[src/rtl/pythag_mag_seq_pkg.sv]
// pythag_pkg: shared types and width helpers for the pythag_mag_seq engine.
//   state_e        : FSM state encoding (ROUND is only reachable when the
//                    round-to-nearest feature is built in)
//   sum_w(W)       : width of x^2 + y^2            = 2W+1
//   res_w(W)       : width of the magnitude result = W+1
//   cnt_w(W)       : width of the bit-pair counter = $clog2(W+1)
package pythag_pkg;

  typedef enum logic [2:0] {
    IDLE,
    SQUARE,
    ROOT,
    ROUND,
    DONE
  } state_e;

  function automatic int sum_w(input int w);
    return 2 * w + 1;
  endfunction

  function automatic int res_w(input int w);
    return w + 1;
  endfunction

  function automatic int cnt_w(input int w);
    return $clog2(w + 1);
  endfunction

endpackage

[src/rtl/pythag_mag_seq_if.sv]
// pythag_mag_seq_if: operand/result handshake bundle for pythag_mag_seq.
//   in_valid/in_ready/x_in/y_in : operand pair handshake (producer -> engine)
//   out_valid/out_ready/mag_out : result handshake (engine -> consumer)
//   busy                        : engine is not in IDLE
// Modports: slave = engine side, master = producer/consumer side.
interface pythag_mag_seq_if #(
  parameter int W = 8
) ();

  logic         in_valid;
  logic         in_ready;
  logic [W-1:0] x_in;
  logic [W-1:0] y_in;
  logic         out_valid;
  logic         out_ready;
  logic [W:0]   mag_out;
  logic         busy;

  modport slave (
    input  in_valid, x_in, y_in, out_ready,
    output in_ready, out_valid, mag_out, busy
  );

  modport master (
    output in_valid, x_in, y_in, out_ready,
    input  in_ready, out_valid, mag_out, busy
  );

endinterface

[src/rtl/pythag_mag_seq_isqrt_step.sv]
// pythag_isqrt_step: one combinational restoring square-root iteration.
//   rem_i  : partial remainder (RW+2 bits)
//   root_i : partial root      (RW bits)
//   pair_i : next two radicand bits, MSB first
//   rem_o  : updated remainder
//   root_o : updated root (one new bit shifted in at the LSB)
module pythag_isqrt_step #(
  parameter int RW = 9
) (
  input  logic [RW+1:0] rem_i,
  input  logic [RW-1:0] root_i,
  input  logic [1:0]    pair_i,
  output logic [RW+1:0] rem_o,
  output logic [RW-1:0] root_o
);

  logic [RW+3:0] cand;
  logic [RW+3:0] trial_sub;
  logic          ge;

  always_comb begin
    cand      = {rem_i, pair_i};
    trial_sub = {1'b0, root_i, 2'b01};
    ge        = (cand >= trial_sub);
    // The remainder never exceeds 2*root, so truncating to RW+2 bits is exact.
    rem_o     = ge ? (RW+2)'(cand - trial_sub) : (RW+2)'(cand);
    root_o    = (RW)'({root_i, ge});
  end

endmodule

[src/rtl/pythag_mag_seq.sv]
// pythag_mag_seq: iterative Euclidean magnitude, mag = isqrt(x^2 + y^2).
//   clk   : system clock, rising edge
//   rst_n : asynchronous active-low reset
//   ena   : global enable; low freezes every register
//   bus   : pythag_mag_seq_if.slave (operand and result handshakes, busy)
// Optional build macro ROUND_NEAREST_EN: adds a ROUND state so the result is
// rounded to nearest instead of floor(sqrt); latency grows by one cycle.
module pythag_mag_seq
  import pythag_pkg::*;
#(
  parameter int W = 8
) (
  input  logic                    clk,
  input  logic                    rst_n,
  input  logic                    ena,
  pythag_mag_seq_if.slave         bus
);

  localparam int SW = sum_w(W);
  localparam int RW = res_w(W);
  localparam int CW = cnt_w(W);

  state_e         state_q;
  logic [W-1:0]   x_q;
  logic [W-1:0]   y_q;
  logic [SW-1:0]  sum_q;
  logic [RW+1:0]  rem_q;
  logic [RW+1:0]  rem_d;
  logic [RW-1:0]  root_q;
  logic [RW-1:0]  root_d;
  logic [RW-1:0]  mag_q;
  logic [CW-1:0]  cnt_q;
  logic           in_ready_q;
  logic           out_valid_q;
  logic           busy_q;
  logic [1:0]     pair;

  // Radicand is zero-extended to an even width so the top pair is {0, sum[2W]}.
  assign pair = 2'({1'b0, sum_q} >> {cnt_q, 1'b0});

  pythag_isqrt_step #(.RW(RW)) u_step (
    .rem_i  (rem_q),
    .root_i (root_q),
    .pair_i (pair),
    .rem_o  (rem_d),
    .root_o (root_d)
  );

  always_ff @(posedge clk or negedge rst_n) begin
    if (!rst_n) begin
      state_q     <= IDLE;
      x_q         <= '0;
      y_q         <= '0;
      sum_q       <= '0;
      rem_q       <= '0;
      root_q      <= '0;
      mag_q       <= '0;
      cnt_q       <= '0;
      in_ready_q  <= 1'b1;
      out_valid_q <= 1'b0;
      busy_q      <= 1'b0;
    end else if (ena) begin
      case (state_q)
        IDLE: begin
          if (bus.in_valid) begin
            x_q        <= bus.x_in;
            y_q        <= bus.y_in;
            in_ready_q <= 1'b0;
            busy_q     <= 1'b1;
            state_q    <= SQUARE;
          end
        end
        SQUARE: begin
          sum_q   <= SW'(x_q) * SW'(x_q) + SW'(y_q) * SW'(y_q);
          rem_q   <= '0;
          root_q  <= '0;
          cnt_q   <= CW'(W);
          state_q <= ROOT;
        end
        ROOT: begin
          rem_q  <= rem_d;
          root_q <= root_d;
          if (cnt_q == '0) begin
`ifdef ROUND_NEAREST_EN
            state_q     <= ROUND;
`else
            mag_q       <= root_d;
            out_valid_q <= 1'b1;
            state_q     <= DONE;
`endif
          end else begin
            cnt_q <= cnt_q - CW'(1);
          end
        end
`ifdef ROUND_NEAREST_EN
        ROUND: begin
          // sqrt(S) > root + 1/2  <=>  S - root^2 > root for integer S.
          mag_q       <= (rem_q > {2'b00, root_q}) ? root_q + RW'(1) : root_q;
          out_valid_q <= 1'b1;
          state_q     <= DONE;
        end
`endif
        DONE: begin
          if (bus.out_ready) begin
            out_valid_q <= 1'b0;
            in_ready_q  <= 1'b1;
            busy_q      <= 1'b0;
            state_q     <= IDLE;
          end
        end
        default: begin
          out_valid_q <= 1'b0;
          in_ready_q  <= 1'b1;
          busy_q      <= 1'b0;
          state_q     <= IDLE;
        end
      endcase
    end
  end

  assign bus.in_ready  = in_ready_q;
  assign bus.out_valid = out_valid_q;
  assign bus.mag_out   = mag_q;
  assign bus.busy      = busy_q;

endmodule

[src/flat_wrapper.sv]
// flat-port wrapper written by rule: the top's interface ports become plain ports
module pythag_mag_seq_flat import pythag_pkg::*;
#(
  parameter int W = 8
)
  (clk, rst_n, ena, bus_in_valid, bus_x_in, bus_y_in, bus_out_ready, bus_in_ready, bus_out_valid, bus_mag_out, bus_busy);
  pythag_mag_seq_if #(.W(W)) bus_i ();
  input  logic clk;
  input  logic rst_n;
  input  logic ena;
  input wire logic [$bits(bus_i.in_valid)-1:0] bus_in_valid;
  input wire logic [$bits(bus_i.x_in)-1:0] bus_x_in;
  input wire logic [$bits(bus_i.y_in)-1:0] bus_y_in;
  input wire logic [$bits(bus_i.out_ready)-1:0] bus_out_ready;
  output wire logic [$bits(bus_i.in_ready)-1:0] bus_in_ready;
  output wire logic [$bits(bus_i.out_valid)-1:0] bus_out_valid;
  output wire logic [$bits(bus_i.mag_out)-1:0] bus_mag_out;
  output wire logic [$bits(bus_i.busy)-1:0] bus_busy;
  assign bus_i.in_valid = bus_in_valid;
  assign bus_i.x_in = bus_x_in;
  assign bus_i.y_in = bus_y_in;
  assign bus_i.out_ready = bus_out_ready;
  assign bus_in_ready = bus_i.in_ready;
  assign bus_out_valid = bus_i.out_valid;
  assign bus_mag_out = bus_i.mag_out;
  assign bus_busy = bus_i.busy;
  pythag_mag_seq #(.W(W)) u_core (.clk(clk), .rst_n(rst_n), .ena(ena), .bus(bus_i));
endmodule
[config.mk]
export PLATFORM = ihp-sg13g2
export DESIGN_NAME = pythag_mag_seq_flat
export DESIGN_NICKNAME = d
export VERILOG_FILES = /design/src/rtl/pythag_mag_seq_pkg.sv /design/src/rtl/pythag_mag_seq_if.sv /design/src/rtl/pythag_mag_seq_isqrt_step.sv /design/src/rtl/pythag_mag_seq.sv /design/src/flat_wrapper.sv
export SDC_FILE = /design/constraint.sdc
export NUM_CORES = 1
export LEC_CHECK = 0
export BUFFER_PORTS_ARGS = -buffer_cell sg13g2_buf_2
export CAP_MARGIN = 20
export CELL_PAD_IN_SITES_DETAIL_PLACEMENT = 1
export CELL_PAD_IN_SITES_GLOBAL_PLACEMENT = 1
export CORE_MARGIN = 20
export CORE_UTILIZATION = 30
export DETAILED_ROUTE_END_ITERATION = 12
export PLACE_DENSITY = 0.53
export SLEW_MARGIN = 20
export SYNTH_ARGS = -nofsm -noshare
export SYNTH_HDL_FRONTEND = slang
export SYNTH_HIERARCHICAL = 1
export SYNTH_SLANG_ARGS = --single-unit
[constraint.sdc]
create_clock -name clk -period 3.7 [get_ports clk]
set_input_delay 0.74 -clock clk [delete_from_list [all_inputs] [get_ports clk]]
set_output_delay 0.74 -clock clk [all_outputs]
set_load 0.02 [all_outputs]
Word-level counts from Yosys, hierarchy flattened
Cells that the tools add are included.
W data, S select, Z words.
- RAM bits: 0
- memories kept: 0
- bits of input ports: 21
- register bits: 72
- latch bits: 0
- word-level logic and storage cells: 57
- memory bits (read-only): 0
- bitwise operators: 2
- shift operators: 1
- add/sub/neg operators: 3
- equal/unequal tests: 7
- muxes and demuxes: 17
- divide/modulo/power cells: 0
- multipliers: 2
- reduce and logical (&&, ||, !) cells: 13
- magnitude comparators: 1
- operators by type and width (cell ; count):
    $mul A8 B8 Y16 ; 2
    $pmux W11 S2 ; 1
    $pmux W9 S2 ; 1
    $add A16 B16 Y17 ; 1
    $shr A17 B5 Y2 ; 1
    $ge A13 B11 Y1 ; 1
    $pmux W3 S4 ; 1
    $reduce_and A4 Y1 ; 3
    $mux W11 ; 1
    $sub A11 B11 Y11 ; 1
    $mux W3 ; 3
    $pmux W1 S3 ; 3
    $reduce_and A3 Y1 ; 3
    $pmux W4 S2 ; 1
    $ne A2 B2 Y1 const B ; 3
    $mux W1 ; 5
    $logic_not A4 Y1 ; 1
    $mux W4 ; 1
    $reduce_and A2 Y1 ; 2
    $reduce_or A2 Y1 ; 2
    $sub A4 B1 Y4 const B ; 1
    $eq A3 B1 Y1 const B ; 1
    $eq A3 B2 Y1 const B ; 1
    $eq A3 B3 Y1 const B ; 1
    other kinds (4) ; 5

Depth between registers and ports, before layout
Gate-level depths: netlist (run 1).
- word-level depth: 4
- gate-level depth with buffers: 22

Hierarchy
The synthesis (run 1) kept the hierarchy.
- by module, submodules not included (module ; instances ; cells an instance ; area each (um^2)):
    pythag_mag_seq ; 1 ; 1091 ; 13804.9
    pythag_isqrt_step ; 1 ; 95 ; 999.7

Worst setup path before layout (run 1)
Ideal clock, no wire load.
- kind: register to register
- start: register u_core.y_q[1]
- end: register u_core.sum_q[15]
- library setup time: 128 ps
- path buffers: 1
- stages on the path, launching flop included: 19
- arrival time: 2491 ps
- path slack: 1080 ps
- cell sequence: dfrbpq_1 -> buf_16 -> a22oi_1 -> o21ai_1 -> xnor2_1 -> mux2_1 -> mux2_2 -> xor2_1 -> xnor2_1 -> xnor2_1 -> mux2_1 -> a22oi_1 -> nor2_1 -> a21oi_2 -> a21oi_2 -> o21ai_1 -> a21oi_2 -> xnor2_1 -> o21ai_1
- word-level cells in the longest chain between the ends: 2
- ends and longest elaborated chain (what ; line ; source):
    from (decl) ; pythag_mag_seq.sv:25 ; logic [W-1:0] y_q;
    from (signal assigned) ; pythag_mag_seq.sv:67 ; y_q <= bus.y_in;
    $mul A8 B8 Y16 ; pythag_mag_seq.sv:74 ; sum_q <= SW'(x_q) * SW'(x_q) + SW'(y_q) * SW'(y_q);
    $add A16 B16 Y17 ; pythag_mag_seq.sv:74 ;
    to (signal assigned) ; pythag_mag_seq.sv:74 ;
    to (decl) ; pythag_mag_seq.sv:26 ; logic [SW-1:0] sum_q;
Every way passes these cells.
A chain may end at the register's enable or synchronous reset.

Final worst setup path (run 1)
Ends and elaborated chain as after synthesis.

==> flow_summary.ini, run 1 <==
[status]
status = complete, but fails checks
violations = fanout limit

[timing]
finalCritPeriodShare_pct = 87.7
finalClockSkew_ns = 0.00654
period_minus_slack_ns = 3.24
timing.slew.headroom_pct = 84.5
rsz0062_at_grt = no
timing.final.max_slew_violations = 0
fmax_mhz = 308
tns_ns = 0
finalSetupViolations = 0
number_of_max_fanout_violations_in_the_final_report = 1
final_hold_viol_count = 0
tightest_slew_ns = 0.389

[clock_network]
clk-insertion-delay-late_ns = 0.30
cts.sink_count = 72
tritoncts = done
cts_max_path_buffers = 2
cts.repair_timing.setup_buffer_count = 0
cts_hold_buf = 0
numCtsBuffers = 17
clockRootBuffer = sg13g2_buf_8
clk_pin_slew_worst_paths_ns = 0.03
clock_tree.htree_level_count = 4
cts-resized-gates = 0

[worst_setup_path]
arrival_ns = 3.41
worstSetupStartpointType = flip-flop
worstReg2RegEnd = u_core/sum_q[15]
crit_fanout = 8
worstSetupEndpointType = flip-flop
reg2reg_from = u_core/y_q[1]
crit_type = flip-flop to flip-flop
r2r_setup_slk_ns = 0.46
cp.required_ns = 3.87
ff2ff_path_depth = 19

[global_routing]
total_global_route_track_usage_pct = 6.84
first_global_vias = 8509
antenna_violations_before_repair = 0
grt_max_degree = 17
gr-total-overflow = 0
grt_pass1_wl_um = 55700

[placement]
routabilityCongestion = 0.487
place_hpwl_um = 28800
port-buffer-count = 32

[die]
placeableCoreArea_mm2 = 0.0486
n_tap_cell = 0
core.rowCount = 58
initial_utilization_pct = 30.5
fp.dieW_um = 262
fp.dieH_um = 262
design.portCount = 33
floorplan.die_area_mm2 = 0.0687

[hold_path]
holdCritStartpoint = u_core/bus.mag_out[2]
min_delay_path_depth = 2
hold_path.class = flip-flop to flip-flop
hold_end = u_core/bus.mag_out[2]

[route]
drt_drc_violations_left = 0
routed_wl_um = 35200
viasPerCell = 6.39
firstDrtPassIters = 4
drt_first_iter_violations = 361
post_dr_wirelength_cell_um = 28.1
num_vias = 8009
ant_nets = 0

[logic_synthesis]
synthesis.area_per_instance_um2 = 12.5
synth.net_count = 1207
ys.flop_type = sg13g2_dfrbpq_1
synth_area_mm2 = 0.0148
synth.top_cell.area_share_pct = 23.8
synth_seq_area_share_pct = 23.8
synth_top_cells_by_area = sg13g2_dfrbpq_1, sg13g2_xnor2_1, sg13g2_o21ai_1, sg13g2_nand2_1, sg13g2_a21oi_1
synthCells = 1186
synthesis.yosys.warnings = 5
netlist-cell-type-count = 39
synth_largest_area_cell = sg13g2_dfrbpq_1
synth.ff_latch_count = 72

[layout]
insertedDiodeCount = 0
area_growth_pct = 5.80
fin_nets = 1269
proportion_of_layout_cells_with_a_drive_suffix_above_1_pct = 7.18

[flow_run]
cap_violations = 0
==> per-layer routing <==
metal   routed length (um)  global-route usage [%]
Metal2               19200                    17.4
Metal3               15100                    10.7
Metal4                 802                       0
Metal5                   0                       0
==> cells in the final DEF, fill, tap and decap left out, drive strengths merged <==
master and count:
o21ai 174, buf 156, nand2 150, xnor2 113, a21oi 80, dfrbpq 72
inv 71, nor2 70, nand3 54, nand2b 39, xor2 37, nor2b 34
nor3 28, a221oi 24, a22oi 22, a21o 22, and2 21, mux2 18
or2 17, nand4 14, nand3b 9, nor4 9, and3 7, and4 6
mux4 4, or3 3
==> kinds of logic (layout without fill, tap and decap cells) <==
kind of cell	after synthesis	in the layout	synth area share, %
compound gates	322	322	21.7
xor+xnor	150	150	14.7
buf+inv	159	227	9.20
flops	72	72	23.8
mux	22	22	3.25
simple gates	461	461	27.3
==> per-stage QoR <==
stage	cells	area, um2	hold WS, ns	setup WS (ns)	util, %
2_1_floorplan	1186	14800	0.262	1.08	-
3_3_place_gp	1229	14900	0.271	0.496	30.6
3_5_place_dp	1229	14900	0.277	0.469	30.6
4_1_cts	1254	15700	0.286	0.467	32.2
5_1_grt	1254	15700	0.297	0.0119	32.2
6_report	1254	15700	0.280	0.455	32.2
==> how the worst max path moves through the flow <==
stage | slack (ns) | depth (start not counted) | to | start
floorplan | 1.08 | 18 | u_core/sum_q[15] | u_core/y_q[1]
global placement | 0.50 | 18 | u_core/sum_q[15] | u_core/y_q[4]
detailed placement | 0.47 | 19 | u_core/sum_q[15] | u_core/y_q[1]
CTS | 0.47 | 19 | u_core/sum_q[15] | u_core/y_q[1]
global route | 0.01 | 19 | u_core/sum_q[15] | u_core/y_q[6]
finish | 0.46 | 19 | u_core/sum_q[15] | u_core/y_q[1]
==> area by class of cell <==
type	instances	area (um2)
clock buffer	17	749
clock inverter	8	43.5
fill	3673	33000
timing repair buffer	139	1070
multi-input combinational	955	9920
inverter	63	354
sequential	72	3530
==> Yosys cell counts, types with 4 or more instances <==
master and n:
sg13g2_nor3_1 26, sg13g2_o21ai_1 174, sg13g2_mux4_1 4, sg13g2_and3_1 7
sg13g2_a21oi_1 72, sg13g2_buf_1 54, sg13g2_nor2_1 67, sg13g2_or2_1 17
sg13g2_a21oi_2 8, sg13g2_xnor2_1 113, sg13g2_inv_2 6, sg13g2_nand4_1 14
sg13g2_buf_4 10, sg13g2_buf_2 24, sg13g2_mux2_1 17, sg13g2_nand2b_1 38
sg13g2_dfrbpq_1 72, sg13g2_a21o_1 21, sg13g2_nand2_1 139, sg13g2_nor4_1 5
sg13g2_inv_1 57, sg13g2_buf_8 5, sg13g2_and4_1 6, sg13g2_nor4_2 4
sg13g2_nand3b_1 9, sg13g2_xor2_1 37, sg13g2_and2_1 21, sg13g2_a221oi_1 24
sg13g2_nand3_1 54, sg13g2_a22oi_1 22, sg13g2_nor2b_1 34, sg13g2_nand2_2 11
==> worst max-delay path, stage by stage (launching register included) <==
cell and delay, ns:
sg13g2_dfrbpq_1 0.24, sg13g2_buf_1 0.18, sg13g2_buf_1 0.17, sg13g2_a22oi_1 0.10, sg13g2_o21ai_1 0.24, sg13g2_xnor2_1 0.19
sg13g2_mux2_1 0.19, sg13g2_mux2_2 0.16, sg13g2_xor2_1 0.11, sg13g2_xnor2_1 0.24, sg13g2_xnor2_1 0.19, sg13g2_mux2_1 0.19
sg13g2_a22oi_1 0.16, sg13g2_nor2_1 0.10, sg13g2_a21oi_2 0.09, sg13g2_a21oi_2 0.09, sg13g2_o21ai_1 0.17, sg13g2_a21oi_2 0.12
sg13g2_xnor2_1 0.11, sg13g2_o21ai_1 0.07
==> registers in the layout (all words and copies together) (netlist names) <==
signal and cells:
u_core/root_q 9, u_core/x_q 8, u_core/cnt_q 4, u_core/bus.in_ready 1
u_core/y_q 8, u_core/sum_q 17, u_core/bus.mag_out 9, u_core/bus.out_valid 1
u_core/state_q 3, u_core/bus.busy 1, u_core/rem_q 11
Power of run 1 is left out: the tool's default activity adds up to more than one toggle a clock period on the data nets, which glitch-free logic cannot reach.
==> run 2: changes to the inputs <==
--- a/config.mk
+++ b/config.mk
@@ -5,14 +5,14 @@
 export SDC_FILE = /design/constraint.sdc
 export NUM_CORES = 1
 export LEC_CHECK = 0
-export BUFFER_PORTS_ARGS = -buffer_cell sg13g2_buf_2
 export CAP_MARGIN = 20
 export CELL_PAD_IN_SITES_DETAIL_PLACEMENT = 1
 export CELL_PAD_IN_SITES_GLOBAL_PLACEMENT = 1
 export CORE_MARGIN = 20
 export CORE_UTILIZATION = 30
 export DETAILED_ROUTE_END_ITERATION = 12
-export PLACE_DENSITY = 0.53
+export DONT_BUFFER_PORTS = 1
+export PLACE_DENSITY = 0.52
 export SLEW_MARGIN = 20
 export SYNTH_ARGS = -nofsm -noshare
 export SYNTH_HDL_FRONTEND = slang
==> flow_summary.ini, run 2 (synthesis results as in run 1) <==
[hold_path]
holdCritStartpoint = u_core/sum_q[0]
min_delay_path_depth = 2
hold_end = u_core/sum_q[0]
hold_path.class = flip-flop to flip-flop

[route]
routed_wl_um = 36400
viasPerCell = 6.58
metal3_length_um = 15800
metal4_length_um = 672
routedLengthmetal2_um = 19900
num_vias = 8018
firstDrtPassIters = 4
drt_first_iter_violations = 395
ant_nets = 0
drt_drc_violations_left = 0
post_dr_wirelength_cell_um = 29.9

[clock_network]
cts.sink_count = 72
clockRootBuffer = sg13g2_buf_8
cts_hold_buf = 0
cts-resized-gates = 0
clk_pin_slew_worst_paths_ns = 0.03
clock_tree.htree_level_count = 4
numCtsBuffers = 17
cts.repair_timing.setup_buffer_count = 0
tritoncts = done
cts_max_path_buffers = 2
clk-insertion-delay-late_ns = 0.30

[die]
fp.dieW_um = 262
initial_utilization_pct = 30.5
core.rowCount = 58
floorplan.die_area_mm2 = 0.0687
placeableCoreArea_mm2 = 0.0486
n_tap_cell = 0
design.portCount = 33
fp.dieH_um = 262

[layout]
fin_nets = 1234
finalInstanceArea_mm2 = 0.0154
insertedDiodeCount = 0
proportion_of_layout_cells_with_a_drive_suffix_above_1_pct = 4.84
final_core_util_pct = 31.6
registers.top_by_ff_count = u_core/sum_q
biggestRegsByFlops = u_core/sum_q (17), u_core/rem_q (11)
layout_common_cells = sg13g2_o21ai_1, sg13g2_nand2_1, sg13g2_xnor2_1
area_growth_pct = 3.70
most_common_cell_after_layout_fill_and_taps_aside = sg13g2_o21ai_1
filler_cell_count = 3659
max_reg_flops = 17

[timing]
timing.slew.headroom_pct = 81.6
rsz0062_at_grt = no
tightest_slew_ns = 0.461
fmax_mhz = 298
final_hold_viol_count = 0
finalCritPeriodShare_pct = 90.8
finalClockSkew_ns = 0.00742
number_of_max_fanout_violations_in_the_final_report = 1
timing.final.max_slew_violations = 0
tns_ns = 0
finalSetupViolations = 0
period_minus_slack_ns = 3.36
postLayoutSetupSlackWorst_ns = 0.340

[global_routing]
gr-total-overflow = 0
antenna_violations_before_repair = 0
first_global_vias = 8350
grt_pass1_wl_um = 56500
grt_max_degree = 73
total_global_route_track_usage_pct = 7.04

[flow_run]
cap_violations = 0

[placement]
routabilityCongestion = 0.484
place_hpwl_um = 29600
post_dp_cell_area_mm2 = 0.0145
dpl_worst_slack_ns = 0.218
port-buffer-count = 0

[worst_setup_path]
ff2ff_path_depth = 21
worstSetupStartpointType = flip-flop
r2r_setup_slk_ns = 0.34
crit_fanout = 8
worstReg2RegEnd = u_core/sum_q[15]
reg2reg_from = u_core/y_q[1]
worstSetupEndpointType = flip-flop
cp.required_ns = 3.87
crit_type = flip-flop to flip-flop
arrival_ns = 3.53

[status]
violations = fanout limit
status = complete, but fails checks
==> run 2: cell types whose count changed in the layout (fill, tap and decap cells not counted) <==
cell          delta
sg13g2_buf_1     -4
sg13g2_buf_2    -31
==> run 2: worst max path at each step <==
stage | from | cells after the start | slack [ns] | end
2_1_floorplan | u_core/y_q[1] | 18 | 1.08 | u_core/sum_q[15]
3_3_place_gp | u_core/y_q[1] | 20 | 0.25 | u_core/sum_q[15]
3_5_place_dp | u_core/y_q[1] | 20 | 0.22 | u_core/sum_q[15]
4_1_cts | u_core/y_q[1] | 20 | 0.22 | u_core/sum_q[15]
5_1_grt | u_core/y_q[1] | 21 | 0.04 | u_core/sum_q[15]
6_report | u_core/y_q[1] | 21 | 0.34 | u_core/sum_q[15]
==> run 2: area by class of cell <==
type	instances	area [um2]	area share, %
clock inverters	8	43.5	0.284
clock buffers	17	749	4.88
flip-flops and latches	72	3530	23.0
repair buffers	104	764	4.98
inverters	63	354	2.30
multi-input cells	955	9920	64.6
==> run 2: worst max-delay path: stages, from the launching register on <==
cell	delay, ns
sg13g2_dfrbpq_1	0.28
sg13g2_buf_1	0.12
sg13g2_buf_1	0.17
sg13g2_buf_1	0.21
sg13g2_nor2b_1	0.25
sg13g2_a221oi_1	0.11
sg13g2_a22oi_1	0.20
sg13g2_mux2_1	0.21
sg13g2_a221oi_1	0.10
sg13g2_buf_2	0.14
sg13g2_nor2_1	0.07
sg13g2_o21ai_1	0.13
sg13g2_a21oi_1	0.14
sg13g2_nor3_2	0.12
sg13g2_o21ai_1	0.12
sg13g2_a21o_2	0.18
sg13g2_a21oi_2	0.10
sg13g2_a21oi_2	0.11
sg13g2_o21ai_1	0.16
sg13g2_a21oi_2	0.11
sg13g2_xnor2_1	0.11
sg13g2_o21ai_1	0.08
==> run 2: stage by stage <==
step                      hold WS [ns]  cells
after CTS                        0.283   1217
after global placement           0.272   1192
final                            0.283   1219
after floorplan                  0.262   1186
after global routing             0.304   1219
after detailed placement         0.276   1192
==> run 2: layer usage <==
layer   vias to the layer above  part of all wire [%]  track usage (%)
Metal3                      120                    43             11.2
Metal4                        0                   1.8                0
Metal2                     3744                    55             17.7
Metal5                        -                     0                0
Metal1                     4154                     -                -
Power of run 2 is left out for the same reason.
==> run 3: changes to the inputs <==
--- a/config.mk
+++ b/config.mk
@@ -5,14 +5,14 @@
 export SDC_FILE = /design/constraint.sdc
 export NUM_CORES = 1
 export LEC_CHECK = 0
-export CAP_MARGIN = 20
 export CELL_PAD_IN_SITES_DETAIL_PLACEMENT = 1
 export CELL_PAD_IN_SITES_GLOBAL_PLACEMENT = 1
 export CORE_MARGIN = 20
-export CORE_UTILIZATION = 30
+export CORE_UTILIZATION = 51
 export DETAILED_ROUTE_END_ITERATION = 12
 export DONT_BUFFER_PORTS = 1
-export PLACE_DENSITY = 0.52
+export GPL_TIMING_DRIVEN = 1
+export PLACE_DENSITY = 0.82
 export SLEW_MARGIN = 20
 export SYNTH_ARGS = -nofsm -noshare
 export SYNTH_HDL_FRONTEND = slang
==> flow_summary.ini, run 3 (synthesis results as in run 1) <==
[timing]
tightest_slew_ns = 0.522
number_of_max_fanout_violations_in_the_final_report = 1
period_minus_slack_ns = 3.30
timing.slew.headroom_pct = 79.2
fmax_mhz = 303
tns_ns = 0
finalClockSkew_ns = 0.0162
timing.final.max_slew_violations = 0
finalSetupViolations = 0
finalCritPeriodShare_pct = 89.2
final_hold_viol_count = 0
rsz0062_at_grt = no
postLayoutSetupSlackWorst_ns = 0.401

[clock_network]
clk_pin_slew_worst_paths_ns = 0.03
cts_max_path_buffers = 2
tritoncts = done
cts.sink_count = 72
clk-insertion-delay-late_ns = 0.31
cts.repair_timing.setup_buffer_count = 0
cts_hold_buf = 0
clockRootBuffer = sg13g2_buf_8
numCtsBuffers = 17
cts-resized-gates = 0
clock_tree.htree_level_count = 4

[route]
ant_nets = 0
drt_drc_violations_left = 0
post_dr_wirelength_cell_um = 27.8
firstDrtPassIters = 5
viasPerCell = 6.91
drt_first_iter_violations = 515
num_vias = 8350
routed_wl_um = 33600

[worst_setup_path]
worstSetupEndpointType = flip-flop
arrival_ns = 3.47
worstSetupStartpointType = flip-flop
worstReg2RegEnd = u_core/sum_q[15]
crit_type = flip-flop to flip-flop
r2r_setup_slk_ns = 0.40
crit_fanout = 8
ff2ff_path_depth = 18
cp.required_ns = 3.87
reg2reg_from = u_core/y_q[6]

[die]
fp.dieW_um = 210
placeableCoreArea_mm2 = 0.0283
core.rowCount = 44
design.portCount = 33
initial_utilization_pct = 52.4
floorplan.die_area_mm2 = 0.0443
fp.dieH_um = 210
n_tap_cell = 0

[layout]
final_core_util_pct = 54.1
area_growth_pct = 3.19
layout_common_cells = sg13g2_o21ai_1, sg13g2_nand2_1, sg13g2_xnor2_1
fin_nets = 1223
max_reg_flops = 17
most_common_cell_after_layout_fill_and_taps_aside = sg13g2_o21ai_1
registers.top_by_ff_count = u_core/sum_q
biggestRegsByFlops = u_core/sum_q (17), u_core/rem_q (11)
insertedDiodeCount = 0
finalInstanceArea_mm2 = 0.0153
proportion_of_layout_cells_with_a_drive_suffix_above_1_pct = 5.05

[placement]
dpl_worst_slack_ns = 0.440
post_dp_cell_area_mm2 = 0.0145
port-buffer-count = 0
routabilityCongestion = 0.512
place_hpwl_um = 26500

[global_routing]
antenna_violations_before_repair = 0
gr-total-overflow = 0
total_global_route_track_usage_pct = 10.1
first_global_vias = 8221
grt_max_degree = 73
grt_pass1_wl_um = 53400

[hold_path]
hold_end = u_core/sum_q[2]
min_delay_path_depth = 2
hold_path.class = flip-flop to flip-flop
holdCritStartpoint = u_core/sum_q[2]

[status]
violations = fanout limit
status = complete, but fails checks

[flow_run]
cap_violations = 0
-- run 3: worst max path at each step --
stage | end | slack [ns] | start | depth (start not counted)
final | u_core/sum_q[15] | 0.40 | u_core/y_q[6] | 18
after CTS | u_core/sum_q[15] | 0.44 | u_core/y_q[2] | 18
after floorplan | u_core/sum_q[15] | 1.08 | u_core/y_q[1] | 18
after global routing | u_core/sum_q[15] | 0.09 | u_core/y_q[6] | 19
after global placement | u_core/sum_q[15] | 0.55 | u_core/y_q[6] | 19
after detailed placement | u_core/sum_q[15] | 0.44 | u_core/y_q[2] | 18
-- run 3: stage by stage --
stage          instances  hold slack (ns)
2_1_floorplan       1186            0.262
3_3_place_gp        1183            0.274
3_5_place_dp        1183            0.278
4_1_cts             1208            0.286
5_1_grt             1208            0.302
6_report            1208            0.283
-- run 3: cell type report --
type / instances / area (um2)
multi-input combinational: 955 / 9920
clock inverter: 8 / 43.5
timing repair buffer: 93 / 688
sequential: 72 / 3530
inverter: 63 / 354
clock buffer: 17 / 749
fill: 2087 / 13000
-- run 3: metal layers --
layer	wire length, um	vias to the layer above	part of all wire (%)	GRT usage (%)
Metal4	2020	2	6.0	0.388
Metal3	13900	286	41	15.0
Metal1	-	4123	-	-
Metal5	14	-	0.042	0
Metal2	17700	3939	53	26.4
-- run 3: worst max-delay path, cell delays in order, from the launching register on --
cell             delay (ns)
sg13g2_dfrbpq_1        0.25
sg13g2_buf_1           0.16
sg13g2_buf_1           0.20
sg13g2_nand2_1         0.18
sg13g2_or2_1           0.18
sg13g2_a22oi_1         0.10
sg13g2_o21ai_1         0.18
sg13g2_xor2_1          0.20
sg13g2_xnor2_1         0.14
sg13g2_xnor2_1         0.38
sg13g2_a21oi_1         0.20
sg13g2_o21ai_1         0.13
sg13g2_xor2_1          0.14
sg13g2_o21ai_1         0.19
sg13g2_a21oi_2         0.09
sg13g2_o21ai_1         0.15
sg13g2_a21oi_2         0.11
sg13g2_xnor2_1         0.11
sg13g2_o21ai_1         0.08
Power of run 3 is left out for the same reason.
